<file path="src/rtl/alu_seq_core.sv">
// alu_seq_core: registered W-bit ALU with flags and iterative shift/rotate.
// Valid/ready on both sides; the result is held until the consumer takes it.
module alu_seq_core #(
  parameter int W = 8,
  localparam int SHW = $clog2(W)
) (
  input  logic           CLK,
  input  logic           RST,
  input  logic           IN_VALID,
  output logic           IN_READY,
  input  logic [3:0]     OP,
  input  logic [W-1:0]   A,
  input  logic [W-1:0]   B,
  input  logic [SHW-1:0] SH,
  output logic           OUT_VALID,
  input  logic           OUT_READY,
  output logic [W-1:0]   R,
  output logic           C,
  output logic           V,
  output logic           Z,
  output logic           N,
  output logic           ERR
);

  if (W < 4 || (W & (W - 1)) != 0) begin : g_bad_w
    $error("alu_seq_core: W must be a power of two >= 4");
  end

  localparam logic [3:0] OP_ADD = 4'd0;
  localparam logic [3:0] OP_SUB = 4'd1;
  localparam logic [3:0] OP_AND = 4'd2;
  localparam logic [3:0] OP_OR  = 4'd3;
  localparam logic [3:0] OP_NOR = 4'd4;
  localparam logic [3:0] OP_XOR = 4'd5;
  localparam logic [3:0] OP_SHL = 4'd6;
  localparam logic [3:0] OP_SHR = 4'd7;
  localparam logic [3:0] OP_ROL = 4'd8;
  localparam logic [3:0] OP_ROR = 4'd9;
  localparam logic [3:0] OP_INC = 4'd10;

  typedef enum logic [1:0] {
    S_IDLE,
    S_SHIFT,
    S_HOLD
  } state_t;

  state_t         state_q, state_d;
  logic [W-1:0]   r_q, r_d;
  logic           c_q, c_d;
  logic           v_q, v_d;
  logic           z_q, z_d;
  logic           n_q, n_d;
  logic           err_q, err_d;
  logic [SHW-1:0] cnt_q, cnt_d;
  logic [3:0]     kind_q, kind_d;

  logic [W-1:0] bop;
  logic         cin;
  logic [W:0]   sum;
  logic [W-1:0] lo;
  logic [W-1:0] res;
  logic         res_c;
  logic         res_v;
  logic         res_err;
  logic         is_shift;
  logic [W-1:0] step;
  logic         step_c;

  // SUB is A + ~B + 1, INC is A + 0 + 1; lo gives the carry into the MSB.
  assign bop = (OP == OP_SUB) ? ~B : (OP == OP_INC) ? '0 : B;
  assign cin = (OP == OP_SUB) || (OP == OP_INC);
  assign sum = {1'b0, A} + {1'b0, bop} + {{W{1'b0}}, cin};
  assign lo = {1'b0, A[W-2:0]} + {1'b0, bop[W-2:0]}
            + {{(W-1){1'b0}}, cin};
  assign is_shift = (OP >= OP_SHL) && (OP <= OP_ROR);

  always_comb begin
    res     = '0;
    res_c   = 1'b0;
    res_v   = 1'b0;
    res_err = 1'b0;
    case (OP)
      OP_ADD, OP_SUB, OP_INC: begin
        res   = sum[W-1:0];
        res_c = sum[W];
        res_v = sum[W] ^ lo[W-1];
      end
      OP_AND: res = A & B;
      OP_OR:  res = A | B;
      OP_NOR: res = ~(A | B);
      OP_XOR: res = A ^ B;
      OP_SHL, OP_SHR, OP_ROL, OP_ROR: res = A;
      default: res_err = 1'b1;
    endcase
  end

  always_comb begin
    step   = {r_q[0], r_q[W-1:1]};
    step_c = r_q[0];
    case (kind_q)
      OP_SHL: begin
        step   = {r_q[W-2:0], 1'b0};
        step_c = r_q[W-1];
      end
      OP_SHR: begin
        step   = {1'b0, r_q[W-1:1]};
        step_c = r_q[0];
      end
      OP_ROL: begin
        step   = {r_q[W-2:0], r_q[W-1]};
        step_c = r_q[W-1];
      end
      default: ;
    endcase
  end

  always_comb begin
    state_d = state_q;
    r_d     = r_q;
    c_d     = c_q;
    v_d     = v_q;
    z_d     = z_q;
    n_d     = n_q;
    err_d   = err_q;
    cnt_d   = cnt_q;
    kind_d  = kind_q;
    unique case (state_q)
      S_IDLE: begin
        if (IN_VALID) begin
          err_d = res_err;
          v_d   = 1'b0;
          if (is_shift && SH != '0) begin
            r_d     = A;
            c_d     = 1'b0;
            z_d     = 1'b0;
            n_d     = 1'b0;
            cnt_d   = SH;
            kind_d  = OP;
            state_d = S_SHIFT;
          end else begin
            r_d     = res;
            c_d     = res_c;
            v_d     = res_v;
            z_d     = (res == '0);
            n_d     = res[W-1];
            state_d = S_HOLD;
          end
        end
      end
      S_SHIFT: begin
        r_d   = step;
        c_d   = step_c;
        z_d   = (step == '0);
        n_d   = step[W-1];
        cnt_d = cnt_q - 1'b1;
        if (cnt_q == SHW'(1)) state_d = S_HOLD;
      end
      S_HOLD: begin
        if (OUT_READY) state_d = S_IDLE;
      end
      default: state_d = S_IDLE;
    endcase
  end

  always_ff @(posedge CLK) begin
    if (RST) begin
      state_q <= S_IDLE;
      r_q     <= '0;
      c_q     <= 1'b0;
      v_q     <= 1'b0;
      z_q     <= 1'b0;
      n_q     <= 1'b0;
      err_q   <= 1'b0;
      cnt_q   <= '0;
      kind_q  <= '0;
    end else begin
      state_q <= state_d;
      r_q     <= r_d;
      c_q     <= c_d;
      v_q     <= v_d;
      z_q     <= z_d;
      n_q     <= n_d;
      err_q   <= err_d;
      cnt_q   <= cnt_d;
      kind_q  <= kind_d;
    end
  end

  assign IN_READY  = (state_q == S_IDLE) && !RST;
  assign OUT_VALID = (state_q == S_HOLD);
  assign R   = r_q;
  assign C   = c_q;
  assign V   = v_q;
  assign Z   = z_q;
  assign N   = n_q;
  assign ERR = err_q;

endmodule

</file>
<file path="config.mk">
export PLATFORM = ihp-sg13g2
export DESIGN_NAME = alu_seq_core
export DESIGN_NICKNAME = d
export VERILOG_FILES = /design/src/rtl/alu_seq_core.sv
export SDC_FILE = /design/constraint.sdc
export NUM_CORES = 1
export LEC_CHECK = 0
export ABC_AREA = 0
export BUFFER_PORTS_ARGS = -buffer_cell sg13g2_buf_2
export CORE_ASPECT_RATIO = 1.4
export CORE_UTILIZATION = 40
export DETAILED_ROUTE_END_ITERATION = 7
export PLACE_DENSITY = 0.58
export SYNTH_ARGS = -nofsm -noshare
export SYNTH_HDL_FRONTEND = slang
export SYNTH_SLANG_ARGS = --single-unit
</file>
<file path="constraint.sdc">
create_clock -name CLK -period 2.86 [get_ports CLK]
set_input_delay 0 -clock CLK [delete_from_list [all_inputs] [get_ports CLK]]
set_output_delay 0 -clock CLK [all_outputs]
set_load 0.1 [all_outputs]
</file>
==> results of run 1 <==
==> sequential cells by signal, summed over array words and instances (netlist names) <==
register / cells
C: 1
ERR: 1
N: 1
R: 8
V: 1
Z: 1
cnt_q: 3
kind_q: 4
state_q: 2
==> final timing paths <==
kind               from         end
max               OP[1]           C
min reg2reg         ERR         ERR
max reg2reg  state_q[0]           Z
min           OUT_READY  state_q[1]
==> through the flow <==
| step | util, % | cells | hold slack (ps) | area, um^2 |
|---|---|---|---|---|
| global route | 44.50 | 471 | 26.94 | 5298 |
| finish | 44.50 | 471 | 9.987 | 5298 |
| detailed placement | 43.66 | 463 | 199.1 | 5198 |
| CTS | 44.50 | 471 | 10.56 | 5298 |
| global placement | 43.66 | 463 | 194.7 | 5198 |
| floorplan | - | 436 | 112.7 | 4997 |
==> kinds of logic after synthesis <==
group / synth area share (%)
buffers and inverters: 10.45
AOI/OAI and AO/OA: 30.63
and+or+nand+nor: 28.95
muxes: 3.371
other: 0.1498
DFF: 22.25
xor gates and xnor gates: 4.195
==> worst reg2reg max path: cells and delay by family (launching register included) <==
family / cells / stage delay (ps)
flip-flops: 1 / 230
AO/OA/AOI/OAI: 2 / 140
AND/OR/NAND/NOR: 6 / 1030
buffers and inverters: 1 / 130
==> layout by cell type (no fill, tap or decap), drive strengths merged, types with 12 or more instances in the layout <==
cell type	instances
nor4	13
nor3	12
inv	29
dfrbpq	22
nor2	45
o21ai	63
tiehi	22
xnor2	12
nand2	36
a22oi	16
buf	72
a21oi	32
a221oi	23
==> power by group through the flow <==
stage | Sequential, mW | Combinational, mW | Clock, mW
final | 0.456 | 0.309 | 0.138
after floorplan | 0.502 | 0.196 | 0
after global routing | 0.458 | 0.342 | 0.153
after global placement | 0.461 | 0.304 | 0
after detailed placement | 0.462 | 0.306 | 0
after CTS | 0.456 | 0.308 | 0.141
==> repair_timing <==
item                      4_1_cts  5_1_grt
hold endpoints to repair        1        0
gates resized for setup         0        0
hold buffers                    1        0
==> area by class of cell <==
class | instances | area [um^2] | area share (%)
Timing Repair Buffer | 68 | 577.0 | 10.89
Sequential cell | 22 | 1078 | 20.34
Inverter | 27 | 147.0 | 2.774
Clock inverter | 2 | 10.89 | 0.2055
Tie cell | 22 | 159.7 | 3.014
Multi-Input combinational cell | 325 | 3253 | 61.40
Clock buffer | 5 | 72.58 | 1.370
==> per-layer routing <==
| metal | vias up | global-route usage [%] |
|---|---|---|
| Metal5 | - | 0 |
| Metal4 | 0 | 0 |
| Metal3 | 129 | 10.39 |
| Metal2 | 1445 | 21.69 |
| Metal1 | 1580 | - |
==> flow_summary.json, run 1 <==
{
  "status": "complete, no violations",
  "grtUsageTotal_pct": 7.685,
  "grt_max_degree": 9,
  "slowest_stage": "a221oi_1",
  "crit_path_start_kind": "primary input",
  "taps": 0,
  "cts.sinks": 22,
  "swShare_pct": 32.34,
  "grt_overflow": 0,
  "yosys_warnings": 1,
  "fin_ws_ps": 734.2,
  "slew_headroom_pct": 77.65,
  "synth_area_leaders": "dfrbpq_1, o21ai_1, a221oi_1, nor2_1, a21oi_1",
  "io_pins": 42,
  "core.rowCount": 34,
  "wire_per_inst_um": 24.22,
  "routed_wl_um": 11410,
  "vias": 3154,
  "wl_metal2_um": 6141,
  "start_util_pct": 40.69,
  "crit_type": "in -> reg",
  "drt-initial-drc-count": 236,
  "p_comb_share_pct": 34.3,
  "dp_slack_ps": 579.2,
  "clk_latency_ps": 190,
  "yosysTopAreaCellShare_pct": 22.25,
  "wl_metal4_um": 743,
  "dp_hpwl_um": 9361,
  "die_area_mm2": 0.02115,
  "ir_drop_mv": 1.720,
  "fanout_violations": 0,
  "cts.reportedPaths.clkPinSlew_ps": 50,
  "p_switching_uw": 292.0,
  "critPathArrivalTime_ps": 2180,
  "avgSynthCellArea_um2": 11.67,
  "nNetsFinal": 498,
  "die_y_um": 165.2,
  "crit_path_frequent_cell": "a221oi_1",
  "pwr-share-seq_pct": 50.5,
  "cts_htree_levels": 2,
  "cts_setup_buffers": 0,
  "grt_antenna_before_repair": 0,
  "avgViaCountPerCell": 6.696,
  "min_path_cells": 3,
  "fin_skew_ps": 5.846,
  "crit_cells": 13,
  "finalPower_uw": 903.0,
  "drive_above_1_share_pct": 10.83,
  "routabilityCongestion": 0.4837,
  "yosys.area.top_type": "dfrbpq_1",
  "cts_buffers": 5,
  "antennaDiodeCount": 0,
  "route.metal3.wl_um": 4522,
  "maxCapViolCount": 0,
  "finalCritPeriodShare_pct": 74.33,
  "synth-seq-cells": 22,
  "slew_violations": 0,
  "syn-instance-count": 415,
  "clockPowerShare_pct": 15.3,
  "cp_top_family": "simple AND/OR/NAND/NOR gates",
  "reg2reg_depth": 9,
  "synth.cell_area_mm2": 0.004844,
  "ys.flop_type": "dfrbpq_1",
  "portBuffers": 41,
  "fin_setup_tns_ps": 0,
  "cp.required_ps": 2910,
  "p_per_area_mw_per_mm2": 170.4,
  "highest_layer": "Metal4",
  "endpoint_kind": "flip-flop",
  "clock_path_buffers": 2,
  "crit_chain": "buf_2 -> buf_1 -> nor2b_2 -> a22oi_1 -> and3_2 -> nor4_2 -> a221oi_1 -> nand2_1 -> nand3_1 -> a221oi_1 -> a21oi_1 -> or4_1 -> a221oi_1",
  "hold_class": "in -> reg",
  "critPathMaxFanout": 7,
  "die_x_um": 128.0,
  "setup-violations-final": 0,
  "synth.most_common_cell": "o21ai_1",
  "grt_pass1_vias": 3003,
  "worst-slew-pin-transition_ps": 560.4,
  "fmax_ghz": 0.4704,
  "syn2layout_area_growth_pct": 9.363,
  "synth-seq-area-share_pct": 22.25,
  "hold_viol": 0,
  "cpPeakStageDelay_ps": 290,
  "coreArea_mm2": 0.01191,
  "synth_common_cells": "o21ai_1, nor2_1, nand2_1",
  "root_buffer": "buf_4",
  "drtAntennaViolNets": 0,
  "firstDrtPassIters": 5,
  "leakagePower_nw": 424.5,
  "cp_num_buf_inv": 2,
  "nFillCells": 794,
  "p_int_uw": 610.6,
  "cts_tree": "built",
  "route.detailed.drc": 0,
  "finalCriticalPeriod_ps": 2126,
  "grt_pass1_wl_um": 18680,
  "rsz0062_at_grt": "no",
  "ff2ff_setup_slack_ps": 1180,
  "ys_types": 34
}
No activity file was read; power rests on OpenSTA's default activity.
==> run 2, diff against run 1 <==
==> constraint.sdc (replaced) <==
create_clock -name CLK -period 2.2 [get_ports CLK]
set_input_delay 0 -clock CLK [delete_from_list [all_inputs] [get_ports CLK]]
set_output_delay 0 -clock CLK [all_outputs]
set_load 0.1 [all_outputs]
==> run 2 against run 1 <==
  * Combinational power up 31%
  * First-iteration DRC count down 22%
  * Global-route usage hardly changed
  * Wire length is 0.83% higher
  * Core utilization is 0.30 points higher
  * Die area stayed put
  * Count of clock-buffer cells in the layout is the same
  * Largest cell class unchanged
  * Largest power group unchanged
  * Highest routed layer unchanged
==> flow_summary.json, run 2 (synthesis gave the netlist of run 1 again) <==
{
  "endpoint_kind": "flip-flop",
  "multi_input_area_mm2": 0.003253,
  "grt_pass1_vias": 3029,
  "finalCriticalPeriod_ps": 1974,
  "placed_cell_area_mm2": 0.005235,
  "die_x_um": 128.0,
  "coreArea_mm2": 0.01191,
  "syn2layout_area_growth_pct": 10.11,
  "r2r_end": "Z",
  "worst-slew-pin-transition_ps": 393.4,
  "min_to": "state_q[1]",
  "fin_setup_tns_ps": 0,
  "io_pins": 42,
  "setup-violations-final": 0,
  "grt_max_degree": 9,
  "drtAntennaViolNets": 0,
  "finalInstanceArea_mm2": 0.005334,
  "cts_tree": "built",
  "fin_ws_ps": 226.4,
  "dp_slack_ps": 91.60,
  "grt_pass1_wl_um": 18730,
  "fanout_violations": 0,
  "root_buffer": "buf_4",
  "ff2ff_setup_slack_ps": 500,
  "cts_buffers": 5,
  "taps": 0,
  "status": "complete, no violations",
  "final_common_cell": "o21ai_1",
  "critPathArrivalTime_ps": 2030,
  "routed_wl_um": 11500,
  "largest_reg_flops": 8,
  "slew_headroom_pct": 84.31,
  "start_util_pct": 40.69,
  "wire_per_inst_um": 24.16,
  "cts.sinks": 22,
  "min_path_cells": 3,
  "clock_path_buffers": 2,
  "portBuffers": 41,
  "route.detailed.drc": 0,
  "crit_path_start_kind": "primary input",
  "hold_slack_ps": 12.10,
  "finalCritPeriodShare_pct": 89.71,
  "core.rowCount": 34,
  "grt_overflow": 0,
  "p_per_area_mw_per_mm2": 221.0,
  "nNetsFinal": 503,
  "rsz0062_at_grt": "no",
  "r2r-start": "kind_q[1]",
  "ir_drop_mv": 2.839,
  "firstDrtPassIters": 4,
  "die_y_um": 165.2,
  "fin_skew_ps": 4.144,
  "grt_antenna_before_repair": 0,
  "hold_viol": 0,
  "reg2reg_depth": 9,
  "die_area_mm2": 0.02115,
  "critPathMaxFanout": 6,
  "vias": 3112,
  "slew_violations": 0,
  "antennaDiodeCount": 0,
  "drive_above_1_share_pct": 10.71,
  "avgViaCountPerCell": 6.538,
  "cts.reportedPaths.clkPinSlew_ps": 50,
  "final_cell_mix": "o21ai_1, nor2_1, buf_2",
  "cp.required_ps": 2260,
  "register_area_mm2": 0.001078,
  "routabilityCongestion": 0.4831,
  "cts_htree_levels": 2,
  "dp_hpwl_um": 9401,
  "maxCapViolCount": 0,
  "hold_class": "in -> reg",
  "nFillCells": 803,
  "clk_latency_ps": 190,
  "drt-initial-drc-count": 185,
  "fmax_ghz": 0.5067,
  "worstHoldStart": "OUT_READY",
  "leakagePower_nw": 420.3,
  "grtUsageTotal_pct": 7.719,
  "crit_type": "in -> reg"
}
## run 2: changes by cell type in the layout (fill, tap and decap cells not counted), sizes merged
cell | before | now
buf | 72 | 77
## run 2: through the flow
stage	util, %	power (mW)	instances
2_1_floorplan	-	0.9082	436
3_3_place_gp	43.97	0.9984	468
3_5_place_dp	43.97	1.001	468
4_1_cts	44.80	1.181	476
5_1_grt	44.80	1.244	476
6_report	44.80	1.179	476
## run 2: metal layers
| metal | wire (um) | up-vias | global-route usage, % |
|---|---|---|---|
| Metal1 | - | 1591 | - |
| Metal2 | 6407 | 1445 | 21.42 |
| Metal3 | 4627 | 76 | 10.63 |
| Metal4 | 467 | 0 | 0.1124 |
| Metal5 | 0 | - | 0 |
## run 2: critical path: stages
cell	delay (ps)
buf_2	70
buf_1	120
nor2b_1	90
a221oi_1	240
nor3_1	130
nor4_2	160
a221oi_1	190
a221oi_1	190
a21oi_1	110
a221oi_1	260
a21oi_1	120
or4_1	200
a221oi_1	130
## run 2: layout make-up
cell class | instances | share of cell area (%)
repair buffers | 73 | 11.50
tie cells | 22 | 2.993
multi-input cells | 325 | 60.99
clock buffers | 5 | 1.361
clock inverters | 2 | 0.2041
inverters | 27 | 2.755
flip-flops and latches | 22 | 20.20
## run 2: worst max path at each step
stage	to	slack, ps	start	depth (start not counted)
4_1_cts	C	290	OP[1]	13
2_1_floorplan	C	410	OP[0]	13
6_report	C	230	OP[1]	13
3_3_place_gp	C	200	OP[1]	13
3_5_place_dp	C	90	OP[1]	13
5_1_grt	C	100	OP[1]	13
## run 2: where the power goes
| part | switching (mW) | total (mW) | internal (mW) |
|---|---|---|---|
| Sequential | 0.0178 | 0.593 | 0.575 |
| Clock | 0.0941 | 0.181 | 0.0866 |
| Combinational | 0.271 | 0.405 | 0.134 |
## run 2: repair_timing
item / CTS / global route
setup buffers: 0 / 0
resized for setup: 0 / 0
hold buffers: 1 / 0
hold endpoints to repair: 1 / 0
setup endpoints to repair: 0 / 0
==> run 3, diff against run 2 <==
--- a/config.mk
+++ b/config.mk
@@ -11,6 +11,7 @@
 export CORE_UTILIZATION = 40
 export DETAILED_ROUTE_END_ITERATION = 7
 export PLACE_DENSITY = 0.58
+export RECOVER_POWER = 50
 export SYNTH_ARGS = -nofsm -noshare
 export SYNTH_HDL_FRONTEND = slang
 export SYNTH_SLANG_ARGS = --single-unit
==> run 3 against run 2 <==
  * First-iteration DRC count is 15% higher
  * Via count is 0.48% higher
  * Global-route usage stayed put
  * Clock skew is 0.61 ps higher
  * Count of clock-buffer cells in the layout stayed put
  * Combinational power is 1% lower
  * Register-to-register slack hardly changed
  * Cell count stayed put
  * Wire length is 0.34% lower
  * Largest cell class unchanged
  * Largest power group unchanged
==> flow_summary.json, run 3 (synthesis gave the netlist of run 1 again) <==
{
  "vias": 3127,
  "postCtsResizedCells": 0,
  "nFillCells": 805,
  "pwr-share-seq_pct": 50.6,
  "crit_type": "in -> reg",
  "routabilityCongestion": 0.4831,
  "finalCriticalPeriod_ps": 2009,
  "grt_max_degree": 9,
  "grt_pass1_wl_um": 18730,
  "cts_tree": "built",
  "min_path_cells": 3,
  "largest_reg_flops": 8,
  "p_per_area_mw_per_mm2": 220.9,
  "route.metal3.wl_um": 4588,
  "final_common_cell": "o21ai_1",
  "core.rowCount": 34,
  "coreArea_mm2": 0.01191,
  "fmax_ghz": 0.4977,
  "crit_chain": "buf_1 -> buf_1 -> nor2b_1 -> a221oi_1 -> nor3_1 -> nor4_2 -> a221oi_1 -> a221oi_1 -> a21oi_1 -> a221oi_1 -> a21oi_1 -> or4_1 -> a221oi_1",
  "slowest_stage": "a221oi_1",
  "ff2ff_setup_slack_ps": 500,
  "portBuffers": 41,
  "cts_htree_levels": 2,
  "drive_above_1_share_pct": 7.353,
  "grt_overflow": 0,
  "cp.required_ps": 2250,
  "maxCapViolCount": 0,
  "p_int_uw": 791.0,
  "min_to": "state_q[1]",
  "fin_cells": 476,
  "dpl.cell_count": 468,
  "clock_path_buffers": 2,
  "worstHoldStart": "OUT_READY",
  "route.detailed.drc": 0,
  "root_buffer": "buf_4",
  "hold_class": "in -> reg",
  "crit_path_start_kind": "primary input",
  "worst-slew-pin-transition_ps": 426.0,
  "fin_skew_ps": 4.755,
  "highest_layer": "Metal4",
  "status": "complete, no violations",
  "die_y_um": 165.2,
  "hold_viol": 0,
  "fanout_violations": 0,
  "routed_wl_um": 11460,
  "r2r_end": "Z",
  "firstDrtPassIters": 4,
  "cts.reportedPaths.clkPinSlew_ps": 50,
  "dp_hpwl_um": 9401,
  "antennaDiodeCount": 0,
  "nNetsFinal": 503,
  "taps": 0,
  "swShare_pct": 32.48,
  "clk_latency_ps": 190,
  "slew_violations": 0,
  "wl_metal4_um": 562,
  "slew_headroom_pct": 83.01,
  "fin_setup_tns_ps": 0,
  "wl_metal2_um": 6313,
  "grtUsageTotal_pct": 7.719,
  "start_util_pct": 40.69,
  "endpoint_kind": "flip-flop",
  "rsz0062_at_grt": "no",
  "cts.sinks": 22,
  "cpPeakStageDelay_ps": 260,
  "grt_pass1_vias": 3029,
  "syn2layout_area_growth_pct": 9.513,
  "avgViaCountPerCell": 6.569,
  "p_comb_share_pct": 34.1,
  "critPathMaxFanout": 6,
  "r2r-start": "kind_q[1]",
  "leakagePower_nw": 420.6,
  "die_x_um": 128.0,
  "drt-initial-drc-count": 212,
  "crit_path_frequent_cell": "a221oi_1",
  "ir_drop_mv": 1.742,
  "cts_buffers": 5,
  "register_area_mm2": 0.001078,
  "grt_antenna_before_repair": 0,
  "finalCritPeriodShare_pct": 91.33,
  "io_pins": 42,
  "clockPowerShare_pct": 15.3,
  "drtAntennaViolNets": 0,
  "multi_input_area_mm2": 0.003253,
  "finalPower_mw": 1.172,
  "wire_per_inst_um": 24.08,
  "setup-violations-final": 0,
  "reg2reg_depth": 9,
  "final_cell_mix": "o21ai_1, buf_1, nor2_1",
  "p_switching_uw": 380.7,
  "critPathArrivalTime_ps": 2060,
  "die_area_mm2": 0.02115
}
## run 3: cell count changes in the layout (fill, tap and decap cells not counted)
cell,change
buf_1,+16
buf_2,-16
## run 3: how the worst max path moves through the flow
stage          start  endpoint
6_report       OP[1]         C
3_3_place_gp   OP[1]         C
4_1_cts        OP[1]         C
3_5_place_dp   OP[1]         C
2_1_floorplan  OP[0]         C
5_1_grt        OP[1]         C
## run 3: area by class of cell
class | instances | area share, %
Multi-Input combinational cell | 325 | 61.32
Clock inverter | 2 | 0.2052
Clock buffer | 5 | 1.368
Inverter | 27 | 2.770
Sequential cell | 22 | 20.31
Timing Repair Buffer | 73 | 11.01
Tie cell | 22 | 3.010
## run 3: critical path: cells and delay by family
family / cells / cell delay [ps]
simple gates: 4 / 590
compound gates: 7 / 1250
buf+inv: 2 / 230
## run 3: per-stage QoR
| stage | util, % | cell area, um^2 | hold slack (ps) | setup slack, ps |
|---|---|---|---|---|
| finish | 44.56 | 5305 | 12.75 | 190.7 |
| global route | 44.56 | 5305 | 15.49 | 59.31 |
| CTS | 44.80 | 5334 | 7.144 | 287.2 |
| detailed placement | 43.97 | 5235 | 198.8 | 91.60 |
| global placement | 43.97 | 5235 | 195.4 | 202.4 |
| floorplan | - | 4997 | 112.7 | 413.9 |
## run 3: timing repair
action,CTS,global route
hold endpoints to repair,1,0
setup buffers,0,0
hold buffers,1,0
## run 3: power by group through the flow
stage                     Sequential [mW]  Combinational (mW)  Clock, mW
after floorplan                     0.653               0.255          0
after global placement              0.600               0.398          0
after CTS                           0.593               0.403      0.185
after detailed placement            0.600               0.400          0
after global routing                0.595               0.441      0.202
final                               0.593               0.399      0.180
## run 3: per-layer routing
layer | global-route usage [%] | vias up
Metal3 | 10.63 | 90
Metal2 | 21.42 | 1447
Metal1 | - | 1590
Metal4 | 0.1124 | 0
Metal5 | 0 | -
